--- config.mk ---
export PLATFORM = asap7
export DESIGN_NAME = rr_select_encoder_flat
export DESIGN_NICKNAME = d
export VERILOG_FILES = /design/src/rtl/rr_select_encoder_if.sv /design/src/rtl/rr_select_encoder.sv /design/src/flat_wrapper.sv
export SDC_FILE = /design/constraint.sdc
export NUM_CORES = 1
export LEC_CHECK = 0
export ABC_AREA = 0
export CORE_MARGIN = 2.5
export CORE_UTILIZATION = 35
export CORNER = TC
export DETAILED_ROUTE_END_ITERATION = 10
export DONT_BUFFER_PORTS = 1
export PLACE_DENSITY = 0.49
export SKIP_LAST_GASP = 1
export SYNTH_ARGS = -nofsm -noshare
export SYNTH_HDL_FRONTEND = slang
export SYNTH_SLANG_ARGS = --single-unit
--- constraint.sdc ---
# times in ps, capacitances in fF
create_clock -name clk -period 375 [get_ports clk]
set_clock_uncertainty 10 [all_clocks]
set_input_delay 75 -clock clk [delete_from_list [all_inputs] [get_ports clk]]
set_output_delay 75 -clock clk [all_outputs]
set_load 5 [all_outputs]
--- src/rtl/rr_select_encoder_if.sv ---
// rtl/rr_select_encoder_if.sv - request/grant bundle between requesters, arbiter and decoder
//
// Signals:
//   enable      : arbitration enable (driven by the control side)
//   req[3:0]    : request lines, req[i] requests owner i
//   sel_a       : owner index bit 1 (MSB), decoder input A
//   sel_b       : owner index bit 0 (LSB), decoder input B
//   grant_valid : high while the encoded owner holds the grant
//
// Modports:
//   master : requester/control side, drives enable/req, observes the grant
//   slave  : arbiter side, consumes enable/req, drives the grant

interface rr_select_encoder_if;
    logic       enable;
    logic [3:0] req;
    logic       sel_a;
    logic       sel_b;
    logic       grant_valid;

    modport master (
        output enable,
        output req,
        input  sel_a,
        input  sel_b,
        input  grant_valid
    );

    modport slave (
        input  enable,
        input  req,
        output sel_a,
        output sel_b,
        output grant_valid
    );
endinterface

--- src/rtl/rr_select_encoder.sv ---
// rtl/rr_select_encoder.sv - four-way round-robin arbiter with 2-bit encoded owner
//
// Picks one of four requesters fairly and presents its index as a 2-bit code
// plus a qualifier for a downstream 2-to-4 decoder. Under contention a grant
// is capped at DWELL_MAX cycles; every grant is followed by GAP_CYCLES of
// GAP and one IDLE arbitration cycle, so decoded grants never overlap.
//
// Ports:
//   clk   : clock, rising edge
//   rst_n : asynchronous active-low reset
//   bus   : rr_select_encoder_if.slave
//           in  enable, req[3:0]
//           out sel_a, sel_b, grant_valid (all registered)

module rr_select_encoder #(
    parameter int unsigned DWELL_MAX  = 8,
    parameter int unsigned GAP_CYCLES = 1
) (
    input  logic                 clk,
    input  logic                 rst_n,
    rr_select_encoder_if.slave   bus
);

    typedef enum logic [1:0] {
        ST_IDLE  = 2'd0,
        ST_GRANT = 2'd1,
        ST_GAP   = 2'd2
    } state_t;

    // Terminal counter values; dwell saturates here, gap leaves GAP here.
    localparam logic [7:0] DWELL_LAST = 8'(DWELL_MAX - 1);
    localparam logic [3:0] GAP_LAST   = 4'(GAP_CYCLES - 1);

    state_t     r_state;
    state_t     w_state_nxt;
    logic [1:0] r_sel;
    logic [1:0] w_sel_nxt;
    logic [1:0] r_last_owner;
    logic [1:0] w_last_owner_nxt;
    logic [7:0] r_dwell_cnt;
    logic [7:0] w_dwell_cnt_nxt;
    logic [3:0] r_gap_cnt;
    logic [3:0] w_gap_cnt_nxt;
    logic       r_grant_valid;
    logic       w_grant_valid_nxt;

    logic [1:0] w_winner;
    logic [1:0] w_idx;
    logic       w_any_req;
    logic       w_owner_req;
    logic       w_other_req;
    logic       w_cap_hit;
    logic       w_grant_exit;

    // Round-robin scan: last_owner+1 has highest priority, last_owner+0 lowest.
    // The loop walks from lowest to highest priority so the final assignment
    // is the nearest asserted requester after the previous owner.
    always_comb begin
        w_winner = r_last_owner;
        w_idx    = r_last_owner;
        for (int k = 4; k >= 1; k--) begin
            w_idx = r_last_owner + 2'(k);
            if (bus.req[w_idx]) begin
                w_winner = w_idx;
            end
        end
    end

    assign w_any_req   = |bus.req;
    assign w_owner_req = bus.req[r_sel];
    assign w_other_req = |(bus.req & ~(4'b0001 << r_sel));
    assign w_cap_hit   = (r_dwell_cnt == DWELL_LAST);

    // Owner release, enable drop and cap expiry all collapse into one exit.
    assign w_grant_exit = !w_owner_req || !bus.enable || (w_cap_hit && w_other_req);

    always_comb begin
        w_state_nxt       = r_state;
        w_sel_nxt         = r_sel;
        w_last_owner_nxt  = r_last_owner;
        w_dwell_cnt_nxt   = r_dwell_cnt;
        w_gap_cnt_nxt     = r_gap_cnt;
        w_grant_valid_nxt = r_grant_valid;

        case (r_state)
            ST_IDLE: begin
                w_grant_valid_nxt = 1'b0;
                if (bus.enable && w_any_req) begin
                    w_state_nxt       = ST_GRANT;
                    w_sel_nxt         = w_winner;
                    w_last_owner_nxt  = w_winner;
                    w_dwell_cnt_nxt   = 8'd0;
                    w_grant_valid_nxt = 1'b1;
                end
            end

            ST_GRANT: begin
                if (w_grant_exit) begin
                    w_state_nxt       = ST_GAP;
                    w_gap_cnt_nxt     = 4'd0;
                    w_grant_valid_nxt = 1'b0;
                end else if (!w_cap_hit) begin
                    // A sole requester sits at the saturated count forever.
                    w_dwell_cnt_nxt = r_dwell_cnt + 8'd1;
                end
            end

            ST_GAP: begin
                w_grant_valid_nxt = 1'b0;
                if (r_gap_cnt == GAP_LAST) begin
                    w_state_nxt = ST_IDLE;
                end else begin
                    w_gap_cnt_nxt = r_gap_cnt + 4'd1;
                end
            end

            default: begin
                w_state_nxt       = ST_IDLE;
                w_grant_valid_nxt = 1'b0;
            end
        endcase
    end

    // last_owner resets to 3 so the first scan starts at owner 0.
    always_ff @(posedge clk or negedge rst_n) begin
        if (!rst_n) begin
            r_state       <= ST_IDLE;
            r_sel         <= 2'd0;
            r_last_owner  <= 2'd3;
            r_dwell_cnt   <= 8'd0;
            r_gap_cnt     <= 4'd0;
            r_grant_valid <= 1'b0;
        end else begin
            r_state       <= w_state_nxt;
            r_sel         <= w_sel_nxt;
            r_last_owner  <= w_last_owner_nxt;
            r_dwell_cnt   <= w_dwell_cnt_nxt;
            r_gap_cnt     <= w_gap_cnt_nxt;
            r_grant_valid <= w_grant_valid_nxt;
        end
    end

    assign bus.sel_a       = r_sel[1];
    assign bus.sel_b       = r_sel[0];
    assign bus.grant_valid = r_grant_valid;

endmodule
--- src/flat_wrapper.sv ---
// flat-port wrapper written by rule: the top's interface ports become plain ports
module rr_select_encoder_flat 
#(
    parameter int unsigned DWELL_MAX  = 8,
    parameter int unsigned GAP_CYCLES = 1
)
  (clk, rst_n, bus_enable, bus_req, bus_sel_a, bus_sel_b, bus_grant_valid);
  rr_select_encoder_if bus_i ();
  input  logic clk;
  input  logic rst_n;
  input wire logic [$bits(bus_i.enable)-1:0] bus_enable;
  input wire logic [$bits(bus_i.req)-1:0] bus_req;
  output wire logic [$bits(bus_i.sel_a)-1:0] bus_sel_a;
  output wire logic [$bits(bus_i.sel_b)-1:0] bus_sel_b;
  output wire logic [$bits(bus_i.grant_valid)-1:0] bus_grant_valid;
  assign bus_i.enable = bus_enable;
  assign bus_i.req = bus_req;
  assign bus_sel_a = bus_i.sel_a;
  assign bus_sel_b = bus_i.sel_b;
  assign bus_grant_valid = bus_i.grant_valid;
  rr_select_encoder #(.DWELL_MAX(DWELL_MAX), .GAP_CYCLES(GAP_CYCLES)) u_core (.clk(clk), .rst_n(rst_n), .bus(bus_i));
endmodule
; Word level (Yosys, flattened, before mapping)
; Cells that the tools add are included.
[totals]
output_inout_bits = 3
in_bits = 7
word_cells = 68
register_bits = 19
[op_classes]
n_bitwise = 2
n_eq_ne = 9
order_cmp = 4
n_reduce_logical = 16
shift = 1
add_sub_neg = 5
muxes = 25
[ops]
columns = cell, count
row1 = $mux 8, 3
row2 = $pmux 8 s2, 1
row3 = $lt 2x3->1 const B, 4
row4 = $mux 2, 6
row5 = $add 8x1->8 const B, 1
row6 = $bmux 1 s2, 4
row7 = $eq 8x3->1 const B, 1
row8 = $mux 4, 2
row9 = $pmux 4 s2, 1
row10 = $reduce_or 4->1, 2
row11 = $mux 1, 6
row12 = $ne 2x1->1 const B, 3
row13 = $ne 2x2->1 const B, 3
row14 = $pmux 2 s3, 1
row15 = $reduce_and 3->1, 2
row16 = $add 2x2->2 const B, 2
row17 = $add 4x1->4 const B, 1
row18 = $and 4x4->4, 1
row19 = $logic_not 4->1, 1
row20 = $not 4->4, 1
row21 = $reduce_and 4->1, 1
row22 = $reduce_bool 2->1, 2
row23 = $shl 1x2->4 const A, 1
row24 = $add 2x1->2 const B, 1
row25 = 8 further kinds, 11

; Longest topological paths before layout
; Gate-level depths: netlist of run 1.
[depth]
depth_word = 8
mapped_depth = 8
ltp_nobuf = 6

; Worst setup path before layout of run 1
; Ideal clock, no wire load.
[synth_path]
path_type = register to register
from = register u_core.r_sel[0]
to = register u_core.r_dwell_cnt[4]
setup_slack_ps = 49.6
synth_period_minus_slack_ps = 325.4
setup_time_ps = 20.5
path_buffers = 1
t_required_ps = 344.5
path_stages_with_launch = 8
arrival_time_ps = 294.9
path_cell_list = DFFASRHQNx1 -> INVx2 -> OA211x2 -> OR5x1 -> AOI21x1 -> BUFx6f -> AND3x1 -> AO221x2
[synth_between]
elab_chain_len = 8
elab_cells_between_ends = 12
cone_classes = eq/ne (1) / shift (1) / mux (2) / bitwise (2) / reduce/logical (6)
[synth_rtl]
columns = item, line
row1 = "start, declared", rr_select_encoder.sv:36  ; logic [1:0] r_sel;
row2 = "start signal, assigned", rr_select_encoder.sv:135  ; r_sel <= w_sel_nxt;
row3 = $shl 1x2->4, rr_select_encoder.sv:71  ; assign w_other_req = |(bus.req & ~(4'b0001 << r_sel));
row4 = $not 4->4, rr_select_encoder.sv:71
row5 = $and 4x4->4, rr_select_encoder.sv:71
row6 = $reduce_or 4->1, rr_select_encoder.sv:71
row7 = $logic_and 1x1->1, rr_select_encoder.sv:75  ; assign w_grant_exit = !w_owner_req || !bus.enable || (w_cap_hit && w_other_req);
row8 = $logic_or 1x1->1 (*), rr_select_encoder.sv:75
row9 = $ne 2x2->1 (no line) (*), n/a
row10 = $reduce_and 4->1 (no line) (*), n/a
row11 = "end signal, assigned", rr_select_encoder.sv:137  ; r_dwell_cnt <= w_dwell_cnt_nxt;
row12 = "end, declared", rr_select_encoder.sv:40  ; logic [7:0] r_dwell_cnt;
; Every way passes the cells marked *; elsewhere a longest branch is shown, timed or not. The select of a mux whose other input is x is not followed.
; A chain may end at the register's enable or synchronous reset.

; Worst setup path after layout of run 1
[layout_path]
from = register u_core.r_sel[1]
to = register u_core.r_dwell_cnt[4]
; The elaborated chain is that of the path after synthesis.

==> run summary, run 1 <==
Status: finished clean
Worst VDD drop: 2.31 mV
Leading area contributor after synthesis: DFFASRHQNx1
Die area: 149 um2
Placed cell count: 204
Total gr overflow: 0
Worst hold slack: 22.8 ps
Final worst slack: 33.9 ps
Area Growth Syn to Fin: 13.7%
Critical Path AT: 362 ps
DRT iter0 DRCs: 23
Total number of vias: 1,301
Vias in the first global route: 1,190
Core area: 48.1 um2
R2r setup slk: 34 ps
Post-synth top area share: 39.6%
CTS clock-pin slew for the worst setup and hold paths: 35 ps
Global-route wire length before repair: 562 um
RSZ-0062 raised after global routing: no
Largest net degree at the start of global routing: 20
Fill cells: 250
Starting density of the core: 37.8%
CP required: 396 ps
Synth Register Bits: 19
CTS root buf: BUFx2
Slew @ Worst Pin: 89.6 ps
Post-synthesis cell area: 18.2 um2
Drt via density: 6.22
Asr flop ratio synth: 100%
Synth Warn #: 1
TritonCTS Sinks: 19
Die W: 12.2 um
Power Density: 11,400 nW/um2
Post-layout min period: 341 ps
Worst Hold Class: in2async
Dpl ws: 40.1 ps
Highest achievable clock rate: 2930 MHz
Top FF cell, synth: DFFASRHQNx1
Slew Limit Fails: 0
Netlist cell types: 28
CTS Buffer Depth: 2
Number of diodes: 0
Residual DRC count: 0
CP max FO: 9
CP startpoint kind: flop
Top cells by area, synth: DFFASRHQNx1 40%, AND3x1 6.3%, INVx1 5.5%
Final hold violation count: 0
CTS tree: done
Worst skew pair latency: 47 ps
Syn Inst Count: 137
GRT Total Usage: 2.82%
CTS buffer count: 3
Die height: 12.2 um
P_leak: 13.6 nW
Max-Cap Viols: 0
Ratio of cells with drive above 1 in the final layout: 22.6%
Critical Path Sink Type: flop
Slew margin rel.: 72.0%
WL final: 341 um
Setup TNS: 0 ps
Avg WL per Cell: 1.63 um
Pre-Repair DR Iteration Count: 2
Period utilization: 90.9%
DP Wirelength: 265 um
Total chip power: 0.235 mW
Antenna-violating nets left: 0
Final GP Congestion: 0.514
Layout Cells excl Fill: 209
Critical path class: reg2reg
Input/output buffers: 0
Post-route cell area: 20.7 um2
Level count of the clock H-tree: 1
Avg Synthesized Cell Area: 0.133 um2
Final #Nets: 167
End-of-flow core utilization: 43.0%
Site row count: 25
Endpoints failing setup: 0
Post-synthesis sequential area ratio: 39.6%
Post-Place Cell Area: 20.2 um2
Top Ports: 10
[cells in the mapped netlist (2+ instances only)]
cell         count
INVx1           23
AOI21x1          4
DFFASRHQNx1     19
OAI21x1          6
OR3x1            8
AO21x1           5
AO221x2          3
OR4x1            5
OR2x2            3
AO32x1           2
AOI221x1         2
AND5x1           2
NAND2x1          6
OA211x2          5
BUFx6f           3
OR5x1            2
XNOR2x2          2
AND2x2          11
AND3x1          13
OA21x2           2
NOR2x1           4
[final timing paths]
path | start | endpoint | depth (start not counted)
max reg2reg | u_core.r_sel[1] | u_core.r_dwell_cnt[4] | 7
min | rst_n | u_core.r_gap_cnt[1] | 1
max | u_core.r_sel[1] | u_core.r_dwell_cnt[4] | 7
min in group clk | bus_req[3] | u_core.r_sel[1] | 3
max in group asynchronous | rst_n | u_core.r_last_owner[0] | 1
min reg2reg | u_core.bus.grant_valid | u_core.bus.grant_valid | 1
[worst max-delay path, cell delays in order, from the launching register on]
cell	delay, ps
DFFASRHQNx1	90
NAND2x1	14
OA211x2	38
OR5x1	62
AOI21x1	30
BUFx3	32
AND3x1	26
AO221x2	21
[cell families after synthesis]
family | share of synthesized area, %
other cells | 0.241
buf+inv | 8.66
flops | 39.6
compound gates | 20.9
simple gates | 27.9
xor+xnor | 2.65
[per-layer routing]
layer / vias up / track usage, % / wire [um]
M3: 65 / 5.84 / 175
M7: - / 0 / 0
M1: 503 / - / -
M5: 0 / 0.705 / 7
M6: 0 / 0 / 0
M2: 722 / 5.93 / 128
M4: 11 / 1.12 / 29
[area by class of cell]
type                            count  area, um2  area share [%]
Clock buffer                        4      0.423            2.05
Inverter                           24       1.06            5.15
Multi-Input combinational cell     89       9.36            45.3
Sequential cell                    19       7.20            34.8
Tap cell                           50       1.46            7.05
Tie cell                           19      0.831            4.02
Timing Repair Buffer                4      0.335            1.62
[cell usage in the layout (no fill, tap or decap), types with 3 or more instances in the layout]
cell and instances:
INVx1 23, DFFASRHQNx1 19, TIEHIx1 19, AND3x1 13, AND2x2 11, OR3x1 8, NAND2x1 6, OAI21x1 6
OA211x2 5, OR4x1 5, AO21x1 5, AOI21x1 4, NOR2x1 4, BUFx2 4, OR2x2 3, AO221x2 3
BUFx3 3
[report_power, final]
group | leakage (nW) | internal (mW) | switching [mW]
logic | 10.2 | 0.0476 | 0.0580
clock network | 0.512 | 0.0194 | 0.0196
registers | 2.95 | 0.0659 | 0.0248
total | 13.6 | 0.133 | 0.102
[registers in the layout, indices dropped and copies added (netlist names)]
register / flops
u_core.r_sel: 2
u_core.r_dwell_cnt: 8
u_core.r_gap_cnt: 4
u_core.r_state: 2
u_core.r_last_owner: 2
u_core.bus.grant_valid: 1
[repair_timing]
item | CTS | global route
setup buffers | 0 | 0
hold buffers | 1 | 0
endpoints found under the hold margin | 19 | 0
resized for setup | 0 | 0
endpoints found under the setup margin | 0 | 0
Power figures use the tool's default switching activity.
==> run 2: changes to the inputs <==
- PLACE_DENSITY: 0.49 -> default
==> run summary, run 2 (synthesized netlist as in run 1, its figures left out) <==
Critical Path Sink Type: flop
Final worst slack: 36.5 ps
Worst VDD drop: 2.43 mV
DP Wirelength: 267 um
Max FFs per register: 8
Critical Path AT: 359 ps
Number of diodes: 0
Worst Hold Class: in2async
Top Registers: u_core.r_dwell_cnt: 8 flops, u_core.r_gap_cnt: 4 flops
Endpoints failing setup: 0
Largest net degree at the start of global routing: 20
Worst hold slack: 23.4 ps
Placed cell count: 204
Sequential power share: 40.3%
Pint: 0.124 mW
Final #Nets: 167
Worst R2R Path Depth: 7
Crit path cell chain: NAND2x1, OA211x2, OR5x1, AOI21x1, BUFx3, AND3x1, AO221x2
Worst path bufs/invs: 1
P_leak: 13.4 nW
Site row count: 25
Reg2Reg Capture Point: u_core.r_dwell_cnt[4]
Most flop-heavy register: u_core.r_dwell_cnt
RSZ-0062 raised after global routing: no
Combinational power share: 46.8%
Power share of the clock group: 12.9%
Dpl ws: 40.2 ps
CP max FO: 9
Pre-Repair DR Iteration Count: 4
Starting density of the core: 37.8%
GRT Total Usage: 2.79%
Psw: 0.101 mW
Ratio of cells with drive above 1 in the final layout: 22.6%
DRT iter0 DRCs: 81
CTS clock-pin slew for the worst setup and hold paths: 32 ps
R2r setup slk: 36 ps
Level count of the clock H-tree: 1
Layout Cells excl Fill: 209
Period utilization: 90.3%
Critical path class: reg2reg
Total gr overflow: 0
Slew @ Worst Pin: 87.1 ps
Slew margin rel.: 72.8%
Highest achievable clock rate: 2950 MHz
Status: finished clean
Input/output buffers: 0
Vias in the first global route: 1,203
Die area: 149 um2
Power Density: 11,000 nW/um2
Area Growth Syn to Fin: 13.0%
Drt via density: 6.36
CP startpoint kind: flop
Setup TNS: 0 ps
Residual DRC count: 0
Avg WL per Cell: 1.58 um
Top delay family on crit path: simple AND/OR/NAND/NOR gates
Die height: 12.2 um
Fill cells: 242
CTS buffer count: 3
FF+latch area: 7.20 um2
Core area: 48.1 um2
Slowest-stage cell, CP: DFFASRHQNx1
Global-route wire length before repair: 560 um
CTS Buffer Depth: 2
Max-Cap Viols: 0
TritonCTS Sinks: 19
CTS root buf: BUFx2
Total number of vias: 1,329
Crit-path max cell delay: 89 ps
Switch share: 44.8%
Multi-input logic area: 9.36 um2
Antenna-violating nets left: 0
CP required: 395 ps
Die W: 12.2 um
Worst flop-to-flop path startpoint: u_core.r_sel[1]
Post-layout min period: 339 ps
Slew Limit Fails: 0
CTS tree: done
Final hold violation count: 0
Final GP Congestion: 0.521
Worst skew pair latency: 46 ps
Top Ports: 10
Leading cell types in the layout, fill and taps excluded: 23 x INVx1, 19 x DFFASRHQNx1, 19 x TIEHIx1
WL final: 330 um
Most common cell after layout, fill and taps aside: INVx1
## run 2: cell count changes in the layout (fill, tap and decap cells not counted)
| cell | delta |
|---|---|
| BUFx2 | +1 |
| BUFx10 | -1 |
## run 2: worst max path at each step
| stage | slack, ps | depth (start not counted) | startpoint | to |
|---|---|---|---|---|
| 5_1_grt | 25 | 7 | u_core.r_sel[1] | u_core.r_dwell_cnt[4] |
| 2_1_floorplan | 50 | 7 | u_core.r_sel[0] | u_core.r_dwell_cnt[4] |
| 6_report | 36 | 7 | u_core.r_sel[1] | u_core.r_dwell_cnt[4] |
| 4_1_cts | 37 | 7 | u_core.r_sel[1] | u_core.r_dwell_cnt[4] |
| 3_5_place_dp | 40 | 7 | u_core.r_sel[1] | u_core.r_dwell_cnt[4] |
| 3_3_place_gp | 47 | 7 | u_core.r_sel[1] | u_core.r_dwell_cnt[4] |
## run 2: power by group through the flow
stage	sequential, mW	combinational (mW)	clock [mW]
6_report	0.0908	0.105	0.0292
3_3_place_gp	0.0917	0.103	0
4_1_cts	0.0908	0.106	0.0301
3_5_place_dp	0.0926	0.104	0
2_1_floorplan	0.0829	0.105	0
5_1_grt	0.0926	0.112	0.0318
## run 2: metrics by stage
step	area [um2]	util [%]	total power [mW]
3_5_place_dp	20.2	41.9	0.197
2_1_floorplan	19.0	-	0.187
3_3_place_gp	20.2	41.9	0.195
4_1_cts	20.5	42.7	0.227
5_1_grt	20.5	42.7	0.236
6_report	20.5	42.7	0.225
## run 2: layer usage
layer	track usage [%]	share of wire, %	wire length, um	vias up
M7	0	0	0	-
M6	0	0	0	0
M5	0.814	3.9	13	0
M4	0.957	6.7	22	12
M3	5.98	53	175	69
M2	5.68	36	120	745
M1	-	-	-	503
## run 2: area by class of cell
cell class	instances	share of cell area [%]
clock buffers	4	1.42
inverters	24	5.18
multi-input cells	89	45.6
flip-flops and latches	19	35.1
well taps	50	7.10
tie cells	19	4.05
repair buffers	4	1.63
## run 2: repair_timing
action,CTS,global route
hold buffers,1,0
setup buffers,0,0
endpoints found under the hold margin,19,0
gates resized for setup,0,0
## run 2: worst register-to-register path: stages, from the launching register on
cell,delay [ps]
DFFASRHQNx1,89
NAND2x1,15
OA211x2,38
OR5x1,61
AOI21x1,30
BUFx3,31
AND3x1,27
AO221x2,21
==> run 3: changes to the inputs <==
- PLACE_DENSITY_LB_ADDON: default -> 0.08
- SLEW_MARGIN: default -> 30
==> run summary, run 3 (synthesized netlist as in run 1, its figures left out) <==
DRT iter0 DRCs: 24
Worst VDD drop: 2.22 mV
CTS root buf: BUFx2
Layout Cells excl Fill: 208
CTS buffer count: 3
Reg2Reg Capture Point: u_core.r_dwell_cnt[6]
Leading cell types in the layout, fill and taps excluded: 23 x INVx1, 19 x DFFASRHQNx1, 19 x TIEHIx1
Post-route cell area: 20.5 um2
Pre-Repair DR Iteration Count: 4
Combinational power share: 46.5%
Worst setup startpoint: u_core.r_sel[1]
Core area: 48.1 um2
Status: finished clean
Endpoints failing setup: 0
Post-Place Cell Area: 20.1 um2
Most common cell after layout, fill and taps aside: INVx1
Most flop-heavy register: u_core.r_dwell_cnt
Die area: 149 um2
Highest achievable clock rate: 2830 MHz
CP max FO: 12
Global-route wire length before repair: 558 um
TritonCTS Sinks: 19
Antenna-violating nets left: 0
Max-Cap Viols: 0
Fill cells: 246
Drt via density: 6.27
Worst R2R Path Depth: 6
Worst Hold Class: in2async
Sequential power share: 40.0%
Final #Nets: 166
Psw: 0.102 mW
Ratio of cells with drive above 1 in the final layout: 22.2%
Slew margin rel.: 72.2%
CP startpoint kind: flop
Avg WL per Cell: 1.63 um
Level count of the clock H-tree: 1
CTS Buffer Depth: 2
Critical Path AT: 388 ps
GRT busiest layer: M2
Total chip power: 0.226 mW
DP Wirelength: 259 um
Setup TNS: 0 ps
M2 Usage GRT: 5.82%
Critical Path Sink Type: flop
Switch share: 45.3%
Worst skew pair latency: 48 ps
Worst flop-to-flop path startpoint: u_core.r_sel[1]
Post-layout min period: 354 ps
Top delay family on crit path: compound AO/OA/AOI/OAI gates
Final hold violation count: 0
Critical path class: reg2reg
Vias in the first global route: 1,230
Top Ports: 10
Top Registers: u_core.r_dwell_cnt: 8 flops, u_core.r_gap_cnt: 4 flops
RSZ-0062 raised after global routing: no
Input/output buffers: 0
Period utilization: 94.4%
Area Growth Syn to Fin: 12.5%
Starting density of the core: 37.8%
Die height: 12.2 um
CTS tree: done
Worst hold slack: 22.2 ps
End-of-flow core utilization: 42.5%
Crit-path max cell delay: 90 ps
P_leak: 13.2 nW
Total gr overflow: 0
Dpl ws: 24.8 ps
Pint: 0.124 mW
Die W: 12.2 um
Max FFs per register: 8
Slew @ Worst Pin: 88.8 ps
Power Density: 11,000 nW/um2
Number of diodes: 0
Residual DRC count: 0
Slew Limit Fails: 0
CTS clock-pin slew for the worst setup and hold paths: 36 ps
Crit path cell chain: NAND2x1, OA211x2, OR5x1, AOI21x1, NOR2x1, AO221x2
Placed cell count: 203
Largest net degree at the start of global routing: 20
Global-route M4 utilization: 1.57%
WL final: 339 um
Power share of the clock group: 13.5%
Worst path bufs/invs: 0
Total number of vias: 1,305
R2r setup slk: 21 ps
Slowest-stage cell, CP: DFFASRHQNx1
M3 Use GR: 5.26%
CP required: 409 ps
Site row count: 25
GRT Total Usage: 2.80%
Final GP Congestion: 0.509
Final worst slack: 21.1 ps
Setup bufs post-CTS: 0
[run 3: cell types whose count changed in the layout (fill, tap and decap cells not counted)]
cell and delta:
BUFx3 -1
[run 3: layout make-up]
class                   instances  area, um2  share of cell area (%)
tie cells                      19      0.831                    4.06
clock buffers                   4      0.292                    1.43
inverters                      24       1.06                    5.20
repair buffers                  3      0.248                    1.21
flip-flops and latches         19       7.20                    35.2
multi-input cells              89       9.36                    45.8
well taps                      50       1.46                    7.13
[run 3: how the worst max path moves through the flow]
stage | to | slack, ps | cells past startpoint
after floorplan | u_core.r_dwell_cnt[4] | 50 | 7
after global placement | u_core.r_dwell_cnt[6] | 31 | 6
after detailed placement | u_core.r_dwell_cnt[6] | 25 | 6
after CTS | u_core.r_dwell_cnt[6] | 22 | 6
after global routing | u_core.r_dwell_cnt[6] | 9 | 6
final | u_core.r_dwell_cnt[6] | 21 | 6
[run 3: power groups by stage]
stage	combinational [mW]	sequential, mW	clock [mW]
after floorplan	0.105	0.0829	0
after global placement	0.104	0.0919	0
after detailed placement	0.104	0.0922	0
after CTS	0.106	0.0904	0.0309
after global routing	0.112	0.0921	0.0327
final	0.105	0.0904	0.0305
[run 3: layer usage]
metal / up-vias / share of wire [%] / wire [um]
M1: 501 / - / -
M2: 733 / 37 / 127
M3: 62 / 47 / 160
M4: 9 / 11 / 37
M5: 0 / 3.8 / 13
M6: 0 / 0 / 0
M7: - / 0 / 0
[run 3: repair_timing]
item / CTS / global route
gates resized for setup: 0 / 0
endpoints found under the hold margin: 19 / 0
hold buffers: 1 / 0
